File: config.mk
export PLATFORM = asap7
export DESIGN_NAME = request_recorder_tag_ctrl_flat
export DESIGN_NICKNAME = d
export VERILOG_FILES = /design/src/rtl/axi_slave_package.sv /design/src/rtl/request_recorder_tag_ctrl_if.sv /design/src/rtl/tag_free_list.sv /design/src/rtl/request_recorder_tag_ctrl.sv /design/src/flat_wrapper.sv
export SDC_FILE = /design/constraint.sdc
export NUM_CORES = 1
export LEC_CHECK = 0
export BUFFER_PORTS_ARGS = -buffer_cell BUFx2_ASAP7_75t_R
export CORE_ASPECT_RATIO = 0.6
export CORE_MARGIN = 1
export CORE_UTILIZATION = 30
export CORNER = TC
export CTS_CLUSTER_DIAMETER = 8
export DETAILED_ROUTE_END_ITERATION = 10
export PLACE_DENSITY = 0.6
export SETUP_SLACK_MARGIN = 10.0
export SLEW_MARGIN = 25
export SYNTH_ARGS = -nofsm -noshare
export SYNTH_HDL_FRONTEND = slang
export SYNTH_SLANG_ARGS = --single-unit
File: constraint.sdc
# times in ps, capacitances in fF
create_clock -name clk -period 640 [get_ports clk]
set_input_delay 64 -clock clk [delete_from_list [all_inputs] [get_ports clk]]
set_output_delay 64 -clock clk [all_outputs]
set_load 2 [all_outputs]
File: src/rtl/axi_slave_package.sv
// Shared types and widths for the slave-bridge request recorder controller.
package axi_slave_package;

  localparam int REQUESTER_RECORDER_ADDR_WIDTH = 5;
  localparam int REQUESTER_RECORDER_WIDTH      = 48;

  typedef enum logic [1:0] {
    INIT_CLR,
    RUN,
    DRAIN
  } tag_ctrl_state_e;

  typedef enum logic {
    REQ_WR,
    REQ_RD
  } requester_e;

endpackage

File: src/rtl/request_recorder_tag_ctrl_if.sv
// Tag allocation/release handshake between the AW/AR/P2A paths and the recorder tag controller.
interface request_recorder_tag_ctrl_if
  import axi_slave_package::*;
#(
  parameter int ADDR_W = REQUESTER_RECORDER_ADDR_WIDTH,
  parameter int DATA_W = REQUESTER_RECORDER_WIDTH
);

  logic              wr_alloc_req;
  logic [DATA_W-1:0] wr_alloc_data;
  logic              wr_alloc_gnt;
  logic              rd_alloc_req;
  logic [DATA_W-1:0] rd_alloc_data;
  logic              rd_alloc_gnt;
  logic [ADDR_W-1:0] alloc_tag;
  logic              release_valid;
  logic [ADDR_W-1:0] release_tag;

  modport master (
    output wr_alloc_req, wr_alloc_data, rd_alloc_req, rd_alloc_data,
    output release_valid, release_tag,
    input  wr_alloc_gnt, rd_alloc_gnt, alloc_tag
  );

  modport slave (
    input  wr_alloc_req, wr_alloc_data, rd_alloc_req, rd_alloc_data,
    input  release_valid, release_tag,
    output wr_alloc_gnt, rd_alloc_gnt, alloc_tag
  );

endinterface

File: src/rtl/tag_free_list.sv
// Free bitmap of recorder tags (1 = free) with a lowest-index-first picker.
module tag_free_list #(
  parameter int ADDR_W = 5
) (
  input  logic                   clk,
  input  logic                   arst,
  input  logic                   alloc_i,
  input  logic [ADDR_W-1:0]      allocTag_i,
  input  logic                   release_i,
  input  logic [ADDR_W-1:0]      releaseTag_i,
  output logic [(1<<ADDR_W)-1:0] freeMap_o,
  output logic                   anyFree_o,
  output logic [ADDR_W-1:0]      lowestFree_o
);

  localparam int DEPTH = 1 << ADDR_W;

  logic [DEPTH-1:0] freeMap_q, freeMap_d;

  always_comb begin
    freeMap_d = freeMap_q;
    if (alloc_i)   freeMap_d[allocTag_i]   = 1'b0;
    if (release_i) freeMap_d[releaseTag_i] = 1'b1;
  end

  always_ff @(posedge clk or negedge arst) begin
    if (!arst) freeMap_q <= '1;
    else       freeMap_q <= freeMap_d;
  end

  // Scan from the top so the last hit is the lowest free index.
  always_comb begin
    lowestFree_o = '0;
    for (int i = DEPTH - 1; i >= 0; i--) begin
      if (freeMap_q[i]) lowestFree_o = ADDR_W'(i);
    end
  end

  assign anyFree_o = |freeMap_q;
  assign freeMap_o = freeMap_q;

endmodule

File: src/rtl/request_recorder_tag_ctrl.sv
// Request Recorder tag controller: clears the RAM, arbitrates AW/AR tag allocation, frees tags.
// Optional watchdog on stalled outstanding tags: define REQ_RECORDER_WDOG_EN.
module request_recorder_tag_ctrl
  import axi_slave_package::*;
#(
  parameter int ADDR_W      = REQUESTER_RECORDER_ADDR_WIDTH,
  parameter int DATA_W      = REQUESTER_RECORDER_WIDTH,
  parameter int WDOG_CYCLES = 1024
) (
  input  logic                clk,
  input  logic                arst,
  request_recorder_tag_ctrl_if.slave alloc_if,
  input  logic                flush_req,
  output logic                ready,
  output logic [ADDR_W:0]     outstanding,
  output logic                release_err,
`ifdef REQ_RECORDER_WDOG_EN
  output logic                wdog_err,
`endif
  output logic                req_wr_en,
  output logic [ADDR_W-1:0]   req_wr_addr,
  output logic [DATA_W-1:0]   req_wr_data
);

  localparam int DEPTH = 1 << ADDR_W;

  tag_ctrl_state_e  state_q;
  requester_e       lastWinner_q;
  logic [ADDR_W-1:0] clrPtr_q;
  logic [ADDR_W:0]   outstanding_q;
  logic              releaseErr_q;
  logic              ready_q;

  logic [DEPTH-1:0]  freeMap;
  logic              anyFree;
  logic [ADDR_W-1:0] lowestFree;
  logic              grantWr, grantRd, grantAny;
  logic              relActive, relAccept;

  tag_free_list #(.ADDR_W(ADDR_W)) u_free_list (
    .clk          (clk),
    .arst         (arst),
    .alloc_i      (grantAny),
    .allocTag_i   (lowestFree),
    .release_i    (relAccept),
    .releaseTag_i (alloc_if.release_tag),
    .freeMap_o    (freeMap),
    .anyFree_o    (anyFree),
    .lowestFree_o (lowestFree)
  );

  // The flush cycle itself already blocks grants; on a tie the previous loser wins.
  always_comb begin
    grantWr = 1'b0;
    grantRd = 1'b0;
    if (state_q == RUN && anyFree && !flush_req) begin
      if (alloc_if.wr_alloc_req && alloc_if.rd_alloc_req) begin
        if (lastWinner_q == REQ_RD) grantWr = 1'b1;
        else                        grantRd = 1'b1;
      end else begin
        grantWr = alloc_if.wr_alloc_req;
        grantRd = alloc_if.rd_alloc_req;
      end
    end
  end

  assign grantAny  = grantWr | grantRd;
  assign relActive = alloc_if.release_valid && (state_q != INIT_CLR);
  assign relAccept = relActive && !freeMap[alloc_if.release_tag];

  always_ff @(posedge clk or negedge arst) begin
    if (!arst) begin
      state_q       <= INIT_CLR;
      clrPtr_q      <= '0;
      lastWinner_q  <= REQ_RD;
      outstanding_q <= '0;
      releaseErr_q  <= 1'b0;
      ready_q       <= 1'b0;
    end else begin
      case (state_q)
        INIT_CLR: begin
          clrPtr_q <= clrPtr_q + 1'b1;
          if (clrPtr_q == ADDR_W'(DEPTH - 1)) begin
            state_q <= RUN;
            ready_q <= 1'b1;
          end
        end
        RUN: begin
          if (flush_req) begin
            state_q <= DRAIN;
            ready_q <= 1'b0;
          end
        end
        DRAIN: begin
          if (outstanding_q == '0) begin
            state_q  <= INIT_CLR;
            clrPtr_q <= '0;
          end
        end
        default: state_q <= INIT_CLR;
      endcase

      if (grantAny) lastWinner_q <= grantWr ? REQ_WR : REQ_RD;

      case ({grantAny, relAccept})
        2'b10:   outstanding_q <= outstanding_q + 1'b1;
        2'b01:   outstanding_q <= outstanding_q - 1'b1;
        default: outstanding_q <= outstanding_q;
      endcase

      if (relActive && !relAccept) releaseErr_q <= 1'b1;
    end
  end

`ifdef REQ_RECORDER_WDOG_EN
  logic [31:0] wdogCnt_q, wdogCnt_d;
  logic        wdogErr_q;

  // Counts cycles without any release while tags are held; saturates at the limit.
  always_comb begin
    wdogCnt_d = wdogCnt_q;
    if (alloc_if.release_valid || outstanding_q == '0)
      wdogCnt_d = '0;
    else if (state_q != INIT_CLR && wdogCnt_q < 32'(WDOG_CYCLES))
      wdogCnt_d = wdogCnt_q + 32'd1;
  end

  always_ff @(posedge clk or negedge arst) begin
    if (!arst) begin
      wdogCnt_q <= '0;
      wdogErr_q <= 1'b0;
    end else begin
      wdogCnt_q <= wdogCnt_d;
      if (wdogCnt_d >= 32'(WDOG_CYCLES)) wdogErr_q <= 1'b1;
    end
  end

  assign wdog_err = wdogErr_q;
`else
  logic unused_wdog;
  assign unused_wdog = ^WDOG_CYCLES;
`endif

  assign alloc_if.wr_alloc_gnt = grantWr;
  assign alloc_if.rd_alloc_gnt = grantRd;
  assign alloc_if.alloc_tag    = grantAny ? lowestFree : '0;

  // Reset resolves to INIT_CLR; gating keeps the RAM untouched while reset is still held.
  assign req_wr_en   = arst && ((state_q == INIT_CLR) || grantAny);
  assign req_wr_addr = (state_q == INIT_CLR) ? clrPtr_q : (grantAny ? lowestFree : '0);
  assign req_wr_data = grantWr ? alloc_if.wr_alloc_data :
                       grantRd ? alloc_if.rd_alloc_data : '0;

  assign ready       = ready_q;
  assign outstanding = outstanding_q;
  assign release_err = releaseErr_q;

endmodule

File: src/flat_wrapper.sv
// flat-port wrapper written by rule: the top's interface ports become plain ports
module request_recorder_tag_ctrl_flat import axi_slave_package::*;
#(
  parameter int ADDR_W      = REQUESTER_RECORDER_ADDR_WIDTH,
  parameter int DATA_W      = REQUESTER_RECORDER_WIDTH,
  parameter int WDOG_CYCLES = 1024
)
  (clk, arst, flush_req, ready, outstanding, release_err, req_wr_en, req_wr_addr, req_wr_data, alloc_if_wr_alloc_req, alloc_if_wr_alloc_data, alloc_if_rd_alloc_req, alloc_if_rd_alloc_data, alloc_if_release_valid, alloc_if_release_tag, alloc_if_wr_alloc_gnt, alloc_if_rd_alloc_gnt, alloc_if_alloc_tag);
  request_recorder_tag_ctrl_if #(.ADDR_W(ADDR_W), .DATA_W(DATA_W)) alloc_if_i ();
  input  logic clk;
  input  logic arst;
  input  logic flush_req;
  output logic ready;
  output logic [ADDR_W:0] outstanding;
  output logic release_err;
  output logic req_wr_en;
  output logic [ADDR_W-1:0] req_wr_addr;
  output logic [DATA_W-1:0] req_wr_data;
  input wire logic [$bits(alloc_if_i.wr_alloc_req)-1:0] alloc_if_wr_alloc_req;
  input wire logic [$bits(alloc_if_i.wr_alloc_data)-1:0] alloc_if_wr_alloc_data;
  input wire logic [$bits(alloc_if_i.rd_alloc_req)-1:0] alloc_if_rd_alloc_req;
  input wire logic [$bits(alloc_if_i.rd_alloc_data)-1:0] alloc_if_rd_alloc_data;
  input wire logic [$bits(alloc_if_i.release_valid)-1:0] alloc_if_release_valid;
  input wire logic [$bits(alloc_if_i.release_tag)-1:0] alloc_if_release_tag;
  output wire logic [$bits(alloc_if_i.wr_alloc_gnt)-1:0] alloc_if_wr_alloc_gnt;
  output wire logic [$bits(alloc_if_i.rd_alloc_gnt)-1:0] alloc_if_rd_alloc_gnt;
  output wire logic [$bits(alloc_if_i.alloc_tag)-1:0] alloc_if_alloc_tag;
  assign alloc_if_i.wr_alloc_req = alloc_if_wr_alloc_req;
  assign alloc_if_i.wr_alloc_data = alloc_if_wr_alloc_data;
  assign alloc_if_i.rd_alloc_req = alloc_if_rd_alloc_req;
  assign alloc_if_i.rd_alloc_data = alloc_if_rd_alloc_data;
  assign alloc_if_i.release_valid = alloc_if_release_valid;
  assign alloc_if_i.release_tag = alloc_if_release_tag;
  assign alloc_if_wr_alloc_gnt = alloc_if_i.wr_alloc_gnt;
  assign alloc_if_rd_alloc_gnt = alloc_if_i.rd_alloc_gnt;
  assign alloc_if_alloc_tag = alloc_if_i.alloc_tag;
  request_recorder_tag_ctrl #(.ADDR_W(ADDR_W), .DATA_W(DATA_W), .WDOG_CYCLES(WDOG_CYCLES)) u_core (.clk(clk), .arst(arst), .alloc_if(alloc_if_i), .flush_req(flush_req), .ready(ready), .outstanding(outstanding), .release_err(release_err), .req_wr_en(req_wr_en), .req_wr_addr(req_wr_addr), .req_wr_data(req_wr_data));
endmodule
* After elaboration in Yosys (flattened, before gate mapping) *
Index checks and enable logic that the tools add are counted.

storage, ports and cells
  register bits = 48
  output and inout port bits = 69

operators by class
  add/subtract/negate cells = 3
  magnitude comparators = 4
  equal/unequal tests = 8
  muxes and demuxes = 61
  bitwise operators = 4
  reduce and logical (&&, ||, !) cells = 23

operators with widths
  kind                 number
  $mux 5               35
  $mux 48              2
  $mux 32              2
  $and 32x32->32       1
  $not 32->32          1
  $or 32x32->32        1
  $reduce_or 32->1     1
  $lt 5x6->1 const B   2
  $mux 1               12
  $pmux 6 s2           1
  $demux 1 s5          2
  $ge 5x1->1 const B   2
  $pmux 5 s2           1
  $logic_and 1x1->1    9
  $reduce_bool 2->1    4
  $add 6x1->6 const B  1
  $logic_not 6->1      1
  $mux 2               3
  $pmux 2 s3           1
  $reduce_and 3->1     2
  $sub 6x1->6 const B  1
  $add 5x1->5 const B  1
  $bmux 1 s5           1
  $eq 5x5->1 const B   1
  other kinds (10)     15

* Depth between registers and ports, before layout *
Gate-level depths: netlist of the first run.

  depth after elaboration = 41
  depth in mapped cells = 15

* Hierarchy *
From an unflattened synthesis of the first run, not the netlist that was laid out.

unflattened totals
  cells, all modules = 467
  area, all modules = 57.372 µm²

modules (own cells, without submodules)
  module                     times used  cells an instance  area each (µm²)
  tag_free_list              1           237                29.437
  request_recorder_tag_ctrl  1           230                27.935

* Worst setup path after synthesis of the first run *
Ideal clock, no wire load.

  path type = register to register
  from = reg u_core.u_free_list.freeMap_q[2], in the netlist u_core.u_free_list.freeMap_o[2]
  to = reg u_core.outstanding_q[5], in the netlist u_core.outstanding[5]
  arrival time = 480.2 ps
  data required time = 611.4 ps
  setup slack = 131.3 ps
  stages on the path, launching flop included = 15
  path buffers = 0
  cells stage by stage = DFFASRHQNx1 INVx1 OA211x2 OR3x1 AO21x1 AND2x2 AOI211x1 NAND2x2 INVx4 FAx1 FAx1 INVx1 AND3x1 AO32x1 XNOR2x1

on the way
  word-level cells in the longest chain between the ends = 7
  elaborated cells between the ends (all ways) = 14
  classes of those cells = eq/ne (2); mux (5); bitwise (1); reduce/logical (6)

RTL lines
  what                                                line                              text
  start, declared                                     tag_free_list.sv:18               logic [DEPTH-1:0] freeMap_q, freeMap_d;
  start signal, assigned                              tag_free_list.sv:28               else freeMap_q <= freeMap_d;
  branches (longest 7 deep; another with $pmux 6 s2)  n/a
  end signal, assigned                                request_recorder_tag_ctrl.sv:106  2'b10: outstanding_q <= outstanding_q + 1'b1;
  end signal, assigned                                request_recorder_tag_ctrl.sv:107  2'b01: outstanding_q <= outstanding_q - 1'b1;
  end signal, assigned                                request_recorder_tag_ctrl.sv:108  default: outstanding_q <= outstanding_q;
  end, declared                                       request_recorder_tag_ctrl.sv:30   logic [ADDR_W:0] outstanding_q;

Parallel ways; which one is timed is not known. The select of a mux whose other input is x is not followed.
A chain may end at the register's enable or synchronous reset.

* Worst setup path in the final report of the first run *
  from = reg u_core.u_free_list.freeMap_q[1], in the netlist u_core.u_free_list.freeMap_o[1]
  to = out req_wr_data[16]

on the way
  word-level cells in the longest chain between the ends = 6
  elaborated cells between the ends (all ways) = 7
  classes of those cells = mux (4); reduce/logical (3)

RTL lines
  what                                 line                              text
  $reduce_or 32->1 (*)                 tag_free_list.sv:39               assign anyFree_o = |freeMap_q;
  $logic_and 1x1->1 (*) (2 in series)  request_recorder_tag_ctrl.sv:56   if (state_q == RUN && anyFree && !flush_req) begin
  $mux 1                               request_recorder_tag_ctrl.sv:56
  $mux 48                              request_recorder_tag_ctrl.sv:152  grantRd ? alloc_if.rd_alloc_data : '0;
  $mux 48 (*)                          request_recorder_tag_ctrl.sv:151  assign req_wr_data = grantWr ? alloc_if.wr_alloc_data :
  end, declared                        flat_wrapper.sv:18                output logic [DATA_W-1:0] req_wr_data;

Every way passes the cells marked *; elsewhere a longest branch is shown, timed or not.

==> Implementation_results.wiki, run 1 <==
{| class="wikitable"
! Metric !! Value
|-
| Maximum single-stage delay on the critical path || ~92 ps
|-
| Non-filler instance count after layout || about 760
|-
| Post-DRT Antenna Nets || 0
|-
| Final setup violation count || 0
|-
| Cell area after synthesis || between 60 and 70 µm²
|-
| CP Launch Type || flip-flop
|-
| Sequential element share of the synthesized area || a little under a third
|-
| Part of the total power dissipated in combinational logic || 37.8%
|-
| Clock tree from TritonCTS || done
|-
| Avg Cell Area, Syn || ~0.13 µm²
|-
| Number of distinct library cells after synthesis || 40
|-
| Horiz. Die Dim || about 20 µm
|-
| Power density cells || between 3000 and 4000 mW/mm²
|-
| Number of nets in the finished design || between 700 and 800
|-
| Placed standard-cell area || ~75 µm²
|-
| Slew of the pin with the lowest slew margin || between 150 and 200 ps
|-
| Root buffer selected by CTS || BUFx4_ASAP7_75t_R
|-
| Hold-fix buffers at CTS || 0
|-
| Area Overhead vs Synth || 26.5%
|-
| Layout fillers || 993
|-
| Final worst path period share || between 80 and 90%
|-
| Top Family by Delay on Critical Path || compound AO/OA/AOI/OAI gates
|-
| Cell count after synthesis || around 470
|-
| Path category of the worst min-delay check || input port to async pin
|-
| Starting DRT DRC Count || approximately 190
|-
| Cell types with the highest counts after synthesis || 55 x INVx1_ASAP7_75t_R, 50 x AO22x1_ASAP7_75t_R, 48 x DFFASRHQNx1_ASAP7_75t_R, 43 x NAND2x1_ASAP7_75t_R, 32 x AO21x1_ASAP7_75t_R
|-
| CTS max path bufs || 2
|-
| Type of element capturing the critical path || output pin
|-
| Share of post-route cells with drive strength above 1 || about two fifths
|-
| P_int || around 0.16 mW
|-
| Asr flop ratio synth || 100%
|-
| Dominant cells by area after synthesis || DFFASRHQNx1_ASAP7_75t_R 30%, AO22x1_ASAP7_75t_R 11%, NAND2x1_ASAP7_75t_R 6.2%, OA211x2_ASAP7_75t_R 4.8%, AO21x1_ASAP7_75t_R 4.6%
|-
| Library cell with the largest summed area after synthesis || DFFASRHQNx1_ASAP7_75t_R
|-
| Clock transition time at the flip-flop clock pins of the worst setup and hold paths || around 29 ps
|-
| Cells along the critical path || AND4x1, AND5x2, NAND2x1, OA211x2, OA211x2, BUFx3, AO22x1, BUFx2
|-
| Number of cells after detailed placement || between 700 and 800
|-
| Reg area || 18.2 µm²
|-
| Crit path max-delay cell type || DFFASRHQNx1_ASAP7_75t_R
|-
| RePlAce Congestion || around 0.58
|-
| Worst path buffer plus inverter count || 2
|-
| Cell repeated most along the worst path || OA211x2_ASAP7_75t_R
|-
| Switching Fraction || 37.2%
|-
| Status || completed
|-
| Worst-case vdd ir drop || between 0.0008 and 0.0009 V
|-
| RSZ-0062 raised after global routing || false
|-
| Pre-CTS worst setup slack || between 90 and 100 ps
|-
| Worst setup path startpoint || u_core.u_free_list.freeMap_o[1]
|-
| Routed wirelength normalized by instance count || roughly 2.6 µm
|-
| Worst endpoint data arrival time || about 470 ps
|-
| Number of global-route vias before repair || 5320
|-
| Worst Path Required || 576 ps
|-
| Portion of total power attributed to sequential cells || about two fifths
|-
| Vias per inst || 7.89
|-
| Kind of critical path || flip-flop to output pin
|-
| Std cell rows || 40
|-
| Synth warnings || 1
|-
| Worst reg2reg startpoint || u_core.u_free_list.freeMap_o[21]
|-
| Fraction of post-synthesis cell area in the top cell type by area || about 30%
|-
| Register-to-Register Setup Slack || ~110 ps
|-
| Congestion Overflow GR || 0
|-
| Post-route setup slack || 104 ps
|-
| Post-CTS setup buffers || 0
|-
| Core Region || roughly 200 µm²
|-
| Total Routing Usage GR || under 10%
|-
| Die height || ~13 µm
|-
| Slew Limit Headroom || 49.3%
|-
| Count of final max-slew check failures || 0
|-
| Combined area of the multi-input logic cells || 37.2 µm²
|-
| P_sw || 0.0937 mW
|-
| Setup TNS Final || 0 ps
|-
| Lkg Pwr || around 64 nW
|-
| Dominant synthesized flop cell || DFFASRHQNx1_ASAP7_75t_R
|-
| Total number of vias || 5991
|-
| Time the final worst path needs with I/O delays and setup || between 500 and 600 ps
|-
| Global-route wire length before repair || about 2900 µm
|-
| Power, Total || between 0.2 and 0.3 mW
|-
| Number of sinks handled by clock tree synthesis || 48
|-
| Routed Wire Length || 2010 µm
|-
| Antenna diode count || 0
|-
| Count of buffers from port buffering || around 180
|-
| #FFs+latches synth || 48
|-
| Highest Clock Rate || ~1900 MHz
|-
| Depth of the CTS H-tree || 2
|-
| Clock buffer count from CTS || 5
|-
| Maxcap violations || 0
|-
| Total DRC errors in the routed layout || 0
|-
| Maximum fanout count along the critical path || 49
|-
| Library cell with the highest instance count after synthesis || INVx1_ASAP7_75t_R
|-
| Layout Cell Area excl Fill || about 76 µm²
|-
| Overall die area || around 260 µm²
|-
| Post-CTS resize count || 0
|-
| HPWL after detailed placement || about 1600 µm
|-
| Maximum number of pins on one net before global-route repair || 50
|-
| Part of the total power dissipated in the clock network || about a fifth
|-
| Insertion delay to the later sink of the worst-skew pair || 60 ps
|-
| Drt first pass iters || 4
|-
| Worst Clk Skew || 4.71 ps
|-
| Final Hold Fails || 0
|-
| Total I/O pin count || between 150 and 200
|-
| Initial cell density of the core || roughly 31%
|}
==> worst register-to-register path, stage by stage (launching register included) <==
cell and delay [ps]:
DFFASRHQNx1_ASAP7_75t_R 91, AND4x1_ASAP7_75t_R 55, NAND2x1_ASAP7_75t_R 21, OR2x2_ASAP7_75t_R 33, OA211x2_ASAP7_75t_R 39, OA211x2_ASAP7_75t_R 47, NOR2x2_ASAP7_75t_R 27, NAND2x2_ASAP7_75t_R 22
INVx4_ASAP7_75t_R 12, FAx1_ASAP7_75t_R 31, FAx1_ASAP7_75t_R 38, INVx1_ASAP7_75t_R 26, AND3x1_ASAP7_75t_R 21, OR2x2_ASAP7_75t_R 24, XNOR2x2_ASAP7_75t_R 28
==> state kept, by name, indices dropped and copies added (netlist names) <==
name,cells
u_core.release_err,1
u_core.outstanding,6
u_core.clrPtr_q,5
u_core.state_q,2
u_core.lastWinner_q,1
u_core.u_free_list.freeMap_o,32
u_core.ready,1
==> worst paths after layout <==
check	endpoint	depth (start not counted)
min	u_core.clrPtr_q[1]	1
min reg2reg	u_core.release_err	1
max in group asynchronous	u_core.u_free_list.freeMap_o[15]	2
max reg2reg	u_core.outstanding[3]	14
min in group clk	u_core.release_err	3
max	req_wr_data[16]	8
==> through the flow <==
| stage | hold slack [ps] | utilization (%) |
|---|---|---|
| after global placement | 56.4 | 38.3 |
| after CTS | 22.5 | 38.7 |
| final | 24.7 | 38.7 |
| after detailed placement | 56.2 | 38.3 |
| after floorplan | 37.3 | - |
| after global routing | 23.9 | 38.7 |
==> metal layers <==
| metal | track usage, % | routed length (µm) | vias up |
|---|---|---|---|
| M1 | - | - | 2079 |
| M2 | 22.4 | 761 | 3147 |
| M3 | 13.8 | 779 | 573 |
| M4 | 4.72 | 298 | 190 |
| M5 | 2.77 | 164 | 2 |
| M6 | 0 | 3 | 0 |
| M7 | 0 | 0 | - |
==> layout make-up <==
cell class,count,share of cell area (%)
repair buffers,179,17.2
flip-flops and latches,48,23.9
inverters,56,3.27
tie cells,48,2.75
well taps,80,3.06
multi-input cells,341,48.8
clock buffers,7,1.13
==> layout by cell type (no fill, tap or decap), types with 2 or more instances in the layout <==
cell type / synthesis / routed
OA21x2_ASAP7_75t_R: 14 / 14
BUFx3_ASAP7_75t_R: 4 / 4
AO21x1_ASAP7_75t_R: 32 / 32
OA211x2_ASAP7_75t_R: 25 / 25
NOR3x1_ASAP7_75t_R: 3 / 3
AO22x1_ASAP7_75t_R: 50 / 50
XNOR2x2_ASAP7_75t_R: 3 / 3
NAND3x1_ASAP7_75t_R: 2 / 2
TIEHIx1_ASAP7_75t_R: 1 / 48
BUFx4_ASAP7_75t_R: 0 / 5
BUFx8_ASAP7_75t_R: 0 / 2
FAx1_ASAP7_75t_R: 2 / 2
AO211x2_ASAP7_75t_R: 2 / 2
AOI21x1_ASAP7_75t_R: 11 / 11
NAND2x1_ASAP7_75t_R: 43 / 43
AO32x1_ASAP7_75t_R: 10 / 10
DFFASRHQNx1_ASAP7_75t_R: 48 / 48
AND4x1_ASAP7_75t_R: 17 / 17
XNOR2x1_ASAP7_75t_R: 2 / 2
AND3x1_ASAP7_75t_R: 28 / 28
AO221x1_ASAP7_75t_R: 4 / 4
BUFx2_ASAP7_75t_R: 20 / 175
OAI22x1_ASAP7_75t_R: 9 / 9
OR3x1_ASAP7_75t_R: 14 / 14
AND2x2_ASAP7_75t_R: 19 / 19
NOR2x1_ASAP7_75t_R: 19 / 19
OR2x2_ASAP7_75t_R: 9 / 9
OAI21x1_ASAP7_75t_R: 8 / 8
OR4x1_ASAP7_75t_R: 2 / 2
AO221x2_ASAP7_75t_R: 4 / 4
INVx1_ASAP7_75t_R: 55 / 55
==> power groups by stage <==
| stage | registers (mW) | logic, mW | clock network (mW) |
|---|---|---|---|
| after detailed placement | 0.106 | 0.0955 | 0 |
| final | 0.104 | 0.0953 | 0.0529 |
| after floorplan | 0.102 | 0.0675 | 0 |
| after global placement | 0.106 | 0.0947 | 0 |
| after global routing | 0.105 | 0.101 | 0.0564 |
| after CTS | 0.104 | 0.0958 | 0.0539 |
==> logic make-up (layout without fill, tap and decap cells) <==
group / Yosys count / after routing / share of synthesized area, %
buffers and inverters: 84 / 242 / 8.10
xor gates and xnor gates: 5 / 5 / 1.38
adders and majority gates: 2 / 2 / 0.677
other: 1 / 48 / 0.0725
and+or+nand+nor: 162 / 162 / 25.3
DFF: 48 / 48 / 30.2
AOI/OAI and AO/OA: 172 / 172 / 34.3
(Power assumes the default switching activity.)
==> run 2: changes to the inputs <==
--- a/config.mk
+++ b/config.mk
@@ -12,7 +12,7 @@
 export CORNER = TC
 export CTS_CLUSTER_DIAMETER = 8
 export DETAILED_ROUTE_END_ITERATION = 10
-export PLACE_DENSITY = 0.6
+export PLACE_DENSITY = 0.62
 export SETUP_SLACK_MARGIN = 10.0
 export SLEW_MARGIN = 25
 export SYNTH_ARGS = -nofsm -noshare
==> constraint.sdc (replaced) <==
# times in ps, capacitances in fF
create_clock -name clk -period 450 [get_ports clk]
set_input_delay 45 -clock clk [delete_from_list [all_inputs] [get_ports clk]]
set_output_delay 45 -clock clk [all_outputs]
set_load 2 [all_outputs]
==> Implementation_results.wiki, run 2 (same netlist as run 1, synthesis figures left out) <==
{| class="wikitable"
! Metric !! Value
|-
| Status || finished with violations
|-
| Violated checks || setup timing
|-
| Share of post-route cells with drive strength above 1 || a little under half
|-
| Register-to-Register Setup Slack || -7 ps
|-
| Lkg Pwr || 79.7 nW
|-
| Minimum hold slack || between 5 and 6 ps
|-
| Reg area || 18.2 µm²
|-
| Die height || ~13 µm
|-
| Horiz. Die Dim || roughly 20 µm
|-
| Maximum fanout count along the critical path || 3
|-
| Leading cell type in the layout, fill and taps excluded || BUFx2_ASAP7_75t_R
|-
| Portion of total power attributed to sequential cells || between 30% and 40%
|-
| Layout Cell Area excl Fill || between 80 and 90 µm²
|-
| Slew of the pin with the lowest slew margin || 174 ps
|-
| Post-DRT Antenna Nets || 0
|-
| Number of nets in the finished design || 865
|-
| Kind of critical path || flip-flop to flip-flop
|-
| Initial cell density of the core || a little under a third
|-
| Type of element capturing the critical path || flip-flop
|-
| Final Hold Fails || 0
|-
| Post-route setup slack || -6.77 ps
|-
| Area Overhead vs Synth || 38.9%
|-
| Number of global-route vias before repair || around 5700
|-
| Part of the total power dissipated in the clock network || between 20% and 30%
|-
| Total I/O pin count || between 150 and 200
|-
| RePlAce Congestion || 0.646
|-
| Worst reg2reg startpoint || u_core.u_free_list.freeMap_o[4]
|-
| Combined area of the multi-input logic cells || about 37 µm²
|-
| RSZ-0062 raised after global routing || true
|-
| Largest register FFs || 32
|-
| Drt first pass iters || 4
|-
| Final setup violation count || 4
|-
| Maxcap violations || 0
|-
| Core Region || between 150 and 200 µm²
|-
| Std cell rows || 40
|-
| Part of the total power dissipated in combinational logic || about 41%
|-
| Clock tree from TritonCTS || done
|-
| Worst-case vdd ir drop || approximately 0.0015 V
|-
| Setup TNS Final || -14.3 ps
|-
| Starting DRT DRC Count || ~210
|-
| P_int || 0.233 mW
|-
| CTS max path bufs || 2
|-
| Total DRC errors in the routed layout || 0
|-
| Time the final worst path needs with I/O delays and setup || 457 ps
|-
| Clock transition time at the flip-flop clock pins of the worst setup and hold paths || just under 30 ps
|-
| P_sw || between 0.1 and 0.15 mW
|-
| Maximum number of pins on one net before global-route repair || 50
|-
| Depth of the CTS H-tree || 2
|-
| Destination of the worst register-to-register timing path || u_core.outstanding[3]
|-
| Number of sinks handled by clock tree synthesis || between 40 and 50
|-
| Total Routing Usage GR || a little under a tenth
|-
| Congestion Overflow GR || 0
|-
| Routed wirelength normalized by instance count || 2.54 µm
|-
| Slew Limit Headroom || between 40 and 50%
|-
| Path category of the worst min-delay check || input port to async pin
|-
| Overall die area || 264 µm²
|-
| Vias per inst || 7.55
|-
| Power density cells || 4440 mW/mm²
|-
| Placed standard-cell area || 81.1 µm²
|-
| HPWL after detailed placement || between 1500 and 2000 µm
|-
| Count of cells along the worst register-to-register path || 15
|-
| Worst Clk Skew || 4.11 ps
|-
| Total number of vias || 6318
|-
| Insertion delay to the later sink of the worst-skew pair || approximately 60 ps
|-
| Switching Fraction || a little under two fifths
|-
| Final standard cell utilization of the core || about 43%
|-
| Global-route wire length before repair || around 3000 µm
|-
| Number of cells after detailed placement || roughly 820
|-
| Non-filler instance count after layout || 837
|-
| Routed Wire Length || 2120 µm
|-
| Commonest cells after routing, fill and taps aside || 176 x BUFx2_ASAP7_75t_R, 76 x BUFx3_ASAP7_75t_R, 53 x INVx1_ASAP7_75t_R
|-
| Count of final max-slew check failures || 0
|-
| Antenna diode count || 0
|-
| Worst endpoint data arrival time || around 500 ps
|-
| Layout fillers || roughly 990
|-
| Final worst path period share || 102%
|-
| Root buffer selected by CTS || BUFx4_ASAP7_75t_R
|-
| CP Launch Type || flip-flop
|-
| Count of buffers from port buffering || around 180
|-
| Highest Clock Rate || 2190 MHz
|-
| Hold-fix buffers at CTS || 0
|-
| Clock buffer count from CTS || 5
|-
| Worst Path Required || roughly 490 ps
|}
run 2: changes by cell type in the layout (fill, tap and decap cells not counted), sizes merged:
cell,previous run,this run
BUF,186,263
INV,56,57
run 2: worst max path at each step:
stage	startpoint	endpoint	slack, ps	cells after the start
after detailed placement	alloc_if_release_tag[0]	u_core.outstanding[5]	-9	16
after global routing	u_core.u_free_list.freeMap_o[4]	u_core.outstanding[3]	-22	15
after floorplan	u_core.u_free_list.freeMap_o[2]	u_core.outstanding[5]	-49	14
after CTS	u_core.u_free_list.freeMap_o[4]	u_core.outstanding[3]	-7	15
after global placement	alloc_if_release_tag[0]	u_core.outstanding[3]	-3	17
final	u_core.u_free_list.freeMap_o[4]	u_core.outstanding[3]	-7	15
run 2: power by group through the flow:
stage	Combinational, mW	Clock (mW)	Sequential (mW)
2_1_floorplan	0.0960	0	0.146
3_3_place_gp	0.148	0	0.148
3_5_place_dp	0.149	0	0.149
4_1_cts	0.150	0.0759	0.145
5_1_grt	0.159	0.0801	0.146
6_report	0.151	0.0753	0.145
run 2: layout make-up:
cell class	count	share of cell area, %
sequential	48	21.7
clock inverter	1	0.0870
multi-input combinational	341	44.6
clock buffer	7	0.940
inverter	56	3.01
tap	80	2.78
tie	48	2.51
timing repair buffer	256	24.4
run 2: critical path, cell delays in order, from the launching register on:
cell and delay, ps:
DFFASRHQNx1_ASAP7_75t_R 65, AND4x1_ASAP7_75t_R 40, AND5x2_ASAP7_75t_R 39, NAND2x1_ASAP7_75t_R 13, OA211x2_ASAP7_75t_R 35, OA211x2_ASAP7_75t_R 44, NOR2x2_ASAP7_75t_R 18, NAND2x2_ASAP7_75t_R 14
INVx4_ASAP7_75t_R 11, FAx1_ASAP7_75t_R 28, FAx1_ASAP7_75t_R 36, INVx1_ASAP7_75t_R 22, BUFx3_ASAP7_75t_R 24, NOR3x1_ASAP7_75t_R 9, OR2x2_ASAP7_75t_R 21, XNOR2x2_ASAP7_75t_R 21
run 2: what timing repair did:
action,CTS,global route
pin swaps,2,8
gates cloned,1,0
resized for setup,15,3
setup buffers,2,12
setup endpoints to repair,52,54
run 2: stage by stage:
stage               worst slack, ps  power, mW
CTS                           -6.84      0.371
global placement              -2.66      0.296
detailed placement            -8.68      0.298
global route                  -22.3      0.386
finish                        -6.77      0.372
floorplan                     -48.9      0.242
run 2: per-layer routing:
| metal | wire, µm | vias to the layer above | track usage (%) |
|---|---|---|---|
| M4 | 373 | 184 | 5.36 |
| M5 | 174 | 0 | 2.87 |
| M3 | 745 | 626 | 13.4 |
| M6 | 0 | 0 | 0 |
| M2 | 829 | 3273 | 24.7 |
| M7 | 0 | - | 0 |
| M1 | - | 2235 | - |
==> run 3: changes to the inputs <==
==> constraint.sdc (replaced) <==
# times in ps, capacitances in fF
create_clock -name clk -period 450 [get_ports clk]
set_input_delay 90 -clock clk [delete_from_list [all_inputs] [get_ports clk]]
set_output_delay 90 -clock clk [all_outputs]
set_load 2 [all_outputs]
==> Implementation_results.wiki, run 3 (same netlist as run 1, synthesis figures left out) <==
{| class="wikitable"
! Metric !! Value
|-
| Status || finished with violations
|-
| Violated checks || setup timing
|-
| Total DRC errors in the routed layout || 0
|-
| Slew Limit Headroom || about a third
|-
| Routed Wire Length || about 2200 µm
|-
| Final Hold Fails || 0
|-
| Worst endpoint data arrival time || around 400 ps
|-
| Clock buffer count from CTS || 5
|-
| Largest register FFs || 32
|-
| Final setup violation count || 55
|-
| Share of post-route cells with drive strength above 1 || a little under half
|-
| Total Routing Usage GR || a little under a tenth
|-
| Overall die area || about 260 µm²
|-
| Congestion Overflow GR || 0
|-
| Worst path buffer plus inverter count || 2
|-
| Hold-fix buffers at CTS || 0
|-
| Startpoint of the tightest hold check path || u_core.release_err
|-
| Lkg Pwr || 82.9 nW
|-
| Path category of the worst min-delay check || flip-flop to flip-flop
|-
| Post-DRT Antenna Nets || 0
|-
| Count of cells along the worst register-to-register path || 15
|-
| M4 WL post-DR || roughly 350 µm
|-
| Logic depth of the worst setup path including buffers || 8
|-
| Routed wl M3 || between 800 and 900 µm
|-
| Worst Clk Skew || roughly 4.2 ps
|-
| Horiz. Die Dim || just over 20 µm
|-
| Insertion delay to the later sink of the worst-skew pair || about 60 ps
|-
| Pre-CTS worst setup slack || -59.9 ps
|-
| Minimum hold slack || between 50 and 60 ps
|-
| Highest Clock Rate || about 2000 MHz
|-
| Number of nets in the finished design || ~870
|-
| Global-route wire length before repair || ~3100 µm
|-
| Drt first pass iters || 4
|-
| M2 routed wirelength after detailed routing || about 820 µm
|-
| Starting DRT DRC Count || 183
|-
| Die height || 13.0 µm
|-
| Final worst path period share || 109%
|-
| Hold path depth || 1
|-
| Area Overhead vs Synth || 41.0%
|-
| Antenna diode count || 0
|-
| Count of buffers from port buffering || about 180
|-
| RSZ-0062 raised after global routing || true
|-
| Core Region || between 150 and 200 µm²
|-
| Type of element capturing the critical path || output pin
|-
| Std cell rows || 40
|-
| Kind of critical path || flip-flop to output pin
|-
| Crit path max-delay cell type || DFFASRHQNx1_ASAP7_75t_R
|-
| Routed wirelength normalized by instance count || 2.59 µm
|-
| RePlAce Congestion || ~0.6
|-
| Commonest cells after routing, fill and taps aside || 157 x BUFx2_ASAP7_75t_R, 92 x BUFx3_ASAP7_75t_R, 52 x INVx1_ASAP7_75t_R
|-
| Count of final max-slew check failures || 0
|-
| HPWL after detailed placement || around 1800 µm
|-
| Initial cell density of the core || 30.6%
|-
| Maximum single-stage delay on the critical path || 66 ps
|-
| Clock transition time at the flip-flop clock pins of the worst setup and hold paths || 30 ps
|-
| Non-filler instance count after layout || approximately 840
|-
| Leading cell type in the layout, fill and taps excluded || BUFx2_ASAP7_75t_R
|-
| Slew of the pin with the lowest slew margin || between 200 and 250 ps
|-
| Root buffer selected by CTS || BUFx4_ASAP7_75t_R
|-
| Cell repeated most along the worst path || OA211x2_ASAP7_75t_R
|-
| CP Launch Type || flip-flop
|-
| Top Family by Delay on Critical Path || compound AO/OA/AOI/OAI gates
|-
| Total I/O pin count || around 180
|-
| Depth of the CTS H-tree || 2
|-
| Power, Total || around 0.37 mW
|-
| Post-route setup slack || -39.7 ps
|-
| Highest layer used for signal routing || M5
|-
| Worst Path Required || between 300 and 400 ps
|-
| Worst setup path startpoint || u_core.u_free_list.freeMap_o[5]
|-
| Layout fillers || 1000
|-
| Maximum number of pins on one net before global-route repair || 50
|-
| CTS max path bufs || 2
|-
| Cells along the critical path || AND4x1, AND5x2, NAND2x1, OA211x2, OA211x2, BUFx12f, AO22x1, BUFx2
|-
| Total number of vias || approximately 6400
|-
| Vias per inst || approximately 7.5
|-
| Number of cells after detailed placement || ~800
|-
| Number of sinks handled by clock tree synthesis || 48
|-
| Clock tree from TritonCTS || done
|-
| Maxcap violations || 0
|-
| Power density cells || about 4400 mW/mm²
|-
| Worst-case vdd ir drop || 0.00131 V
|-
| Time the final worst path needs with I/O delays and setup || 490 ps
|-
| Maximum fanout count along the critical path || between 40 and 50
|-
| Number of global-route vias before repair || 5761
|-
| Worst reg2reg startpoint || u_core.u_free_list.freeMap_o[5]
|}
## run 3: changes by cell type in the layout (fill, tap and decap cells not counted), sizes merged
cell	change
INV	+1
BUF	+5
## run 3: cell type report
type	instances	area [µm²]	area share, %
well taps	80	2.33	2.74
clock buffers	6	0.685	0.805
tie cells	48	2.10	2.47
repair buffers	262	21.6	25.4
flip-flops and latches	48	18.2	21.4
multi-input cells	341	37.4	44.0
clock inverters	2	0.175	0.206
inverters	56	2.54	2.98
## run 3: path summary, 6_finish.rpt
kind / to / slack (ps)
setup / recovery: req_wr_data[27] / -40
hold / removal: u_core.release_err / 57
setup reg to reg: u_core.outstanding[5] / -28
hold reg to reg: u_core.release_err / 57
max in group asynchronous: u_core.u_free_list.freeMap_o[15] / 270
min in group asynchronous: u_core.clrPtr_q[3] / 77
## run 3: timing repair
action / 4_1_cts / 5_1_grt
pin swaps: 15 / 7
resized for setup: 41 / 8
setup buffers: 7 / 10
cloned: 0 / 0
setup endpoints to repair: 56 / 59
## run 3: layer usage
layer,track usage [%],vias up
M1,-,2246
M2,24.1,3341
M3,15.5,577
M4,5.08,190
M5,2.58,0
M6,0,0
M7,0,-
## run 3: power breakdown
part | switching, mW | total, mW | internal [mW]
registers | 0.0194 | 0.146 | 0.126
clock network | 0.0446 | 0.0746 | 0.0300
logic | 0.0778 | 0.153 | 0.0748
total | 0.142 | 0.373 | 0.231
## run 3: metrics by stage
step           cell area [µm²]  setup TNS (ps)  utilization [%]
2_1_floorplan             62.5            -144                -
3_3_place_gp              81.8            -120             41.5
3_5_place_dp              81.8            -136             41.5
4_1_cts                   84.2           -1361             42.7
5_1_grt                   85.1           -2149             43.2
6_report                  85.1           -1676             43.2
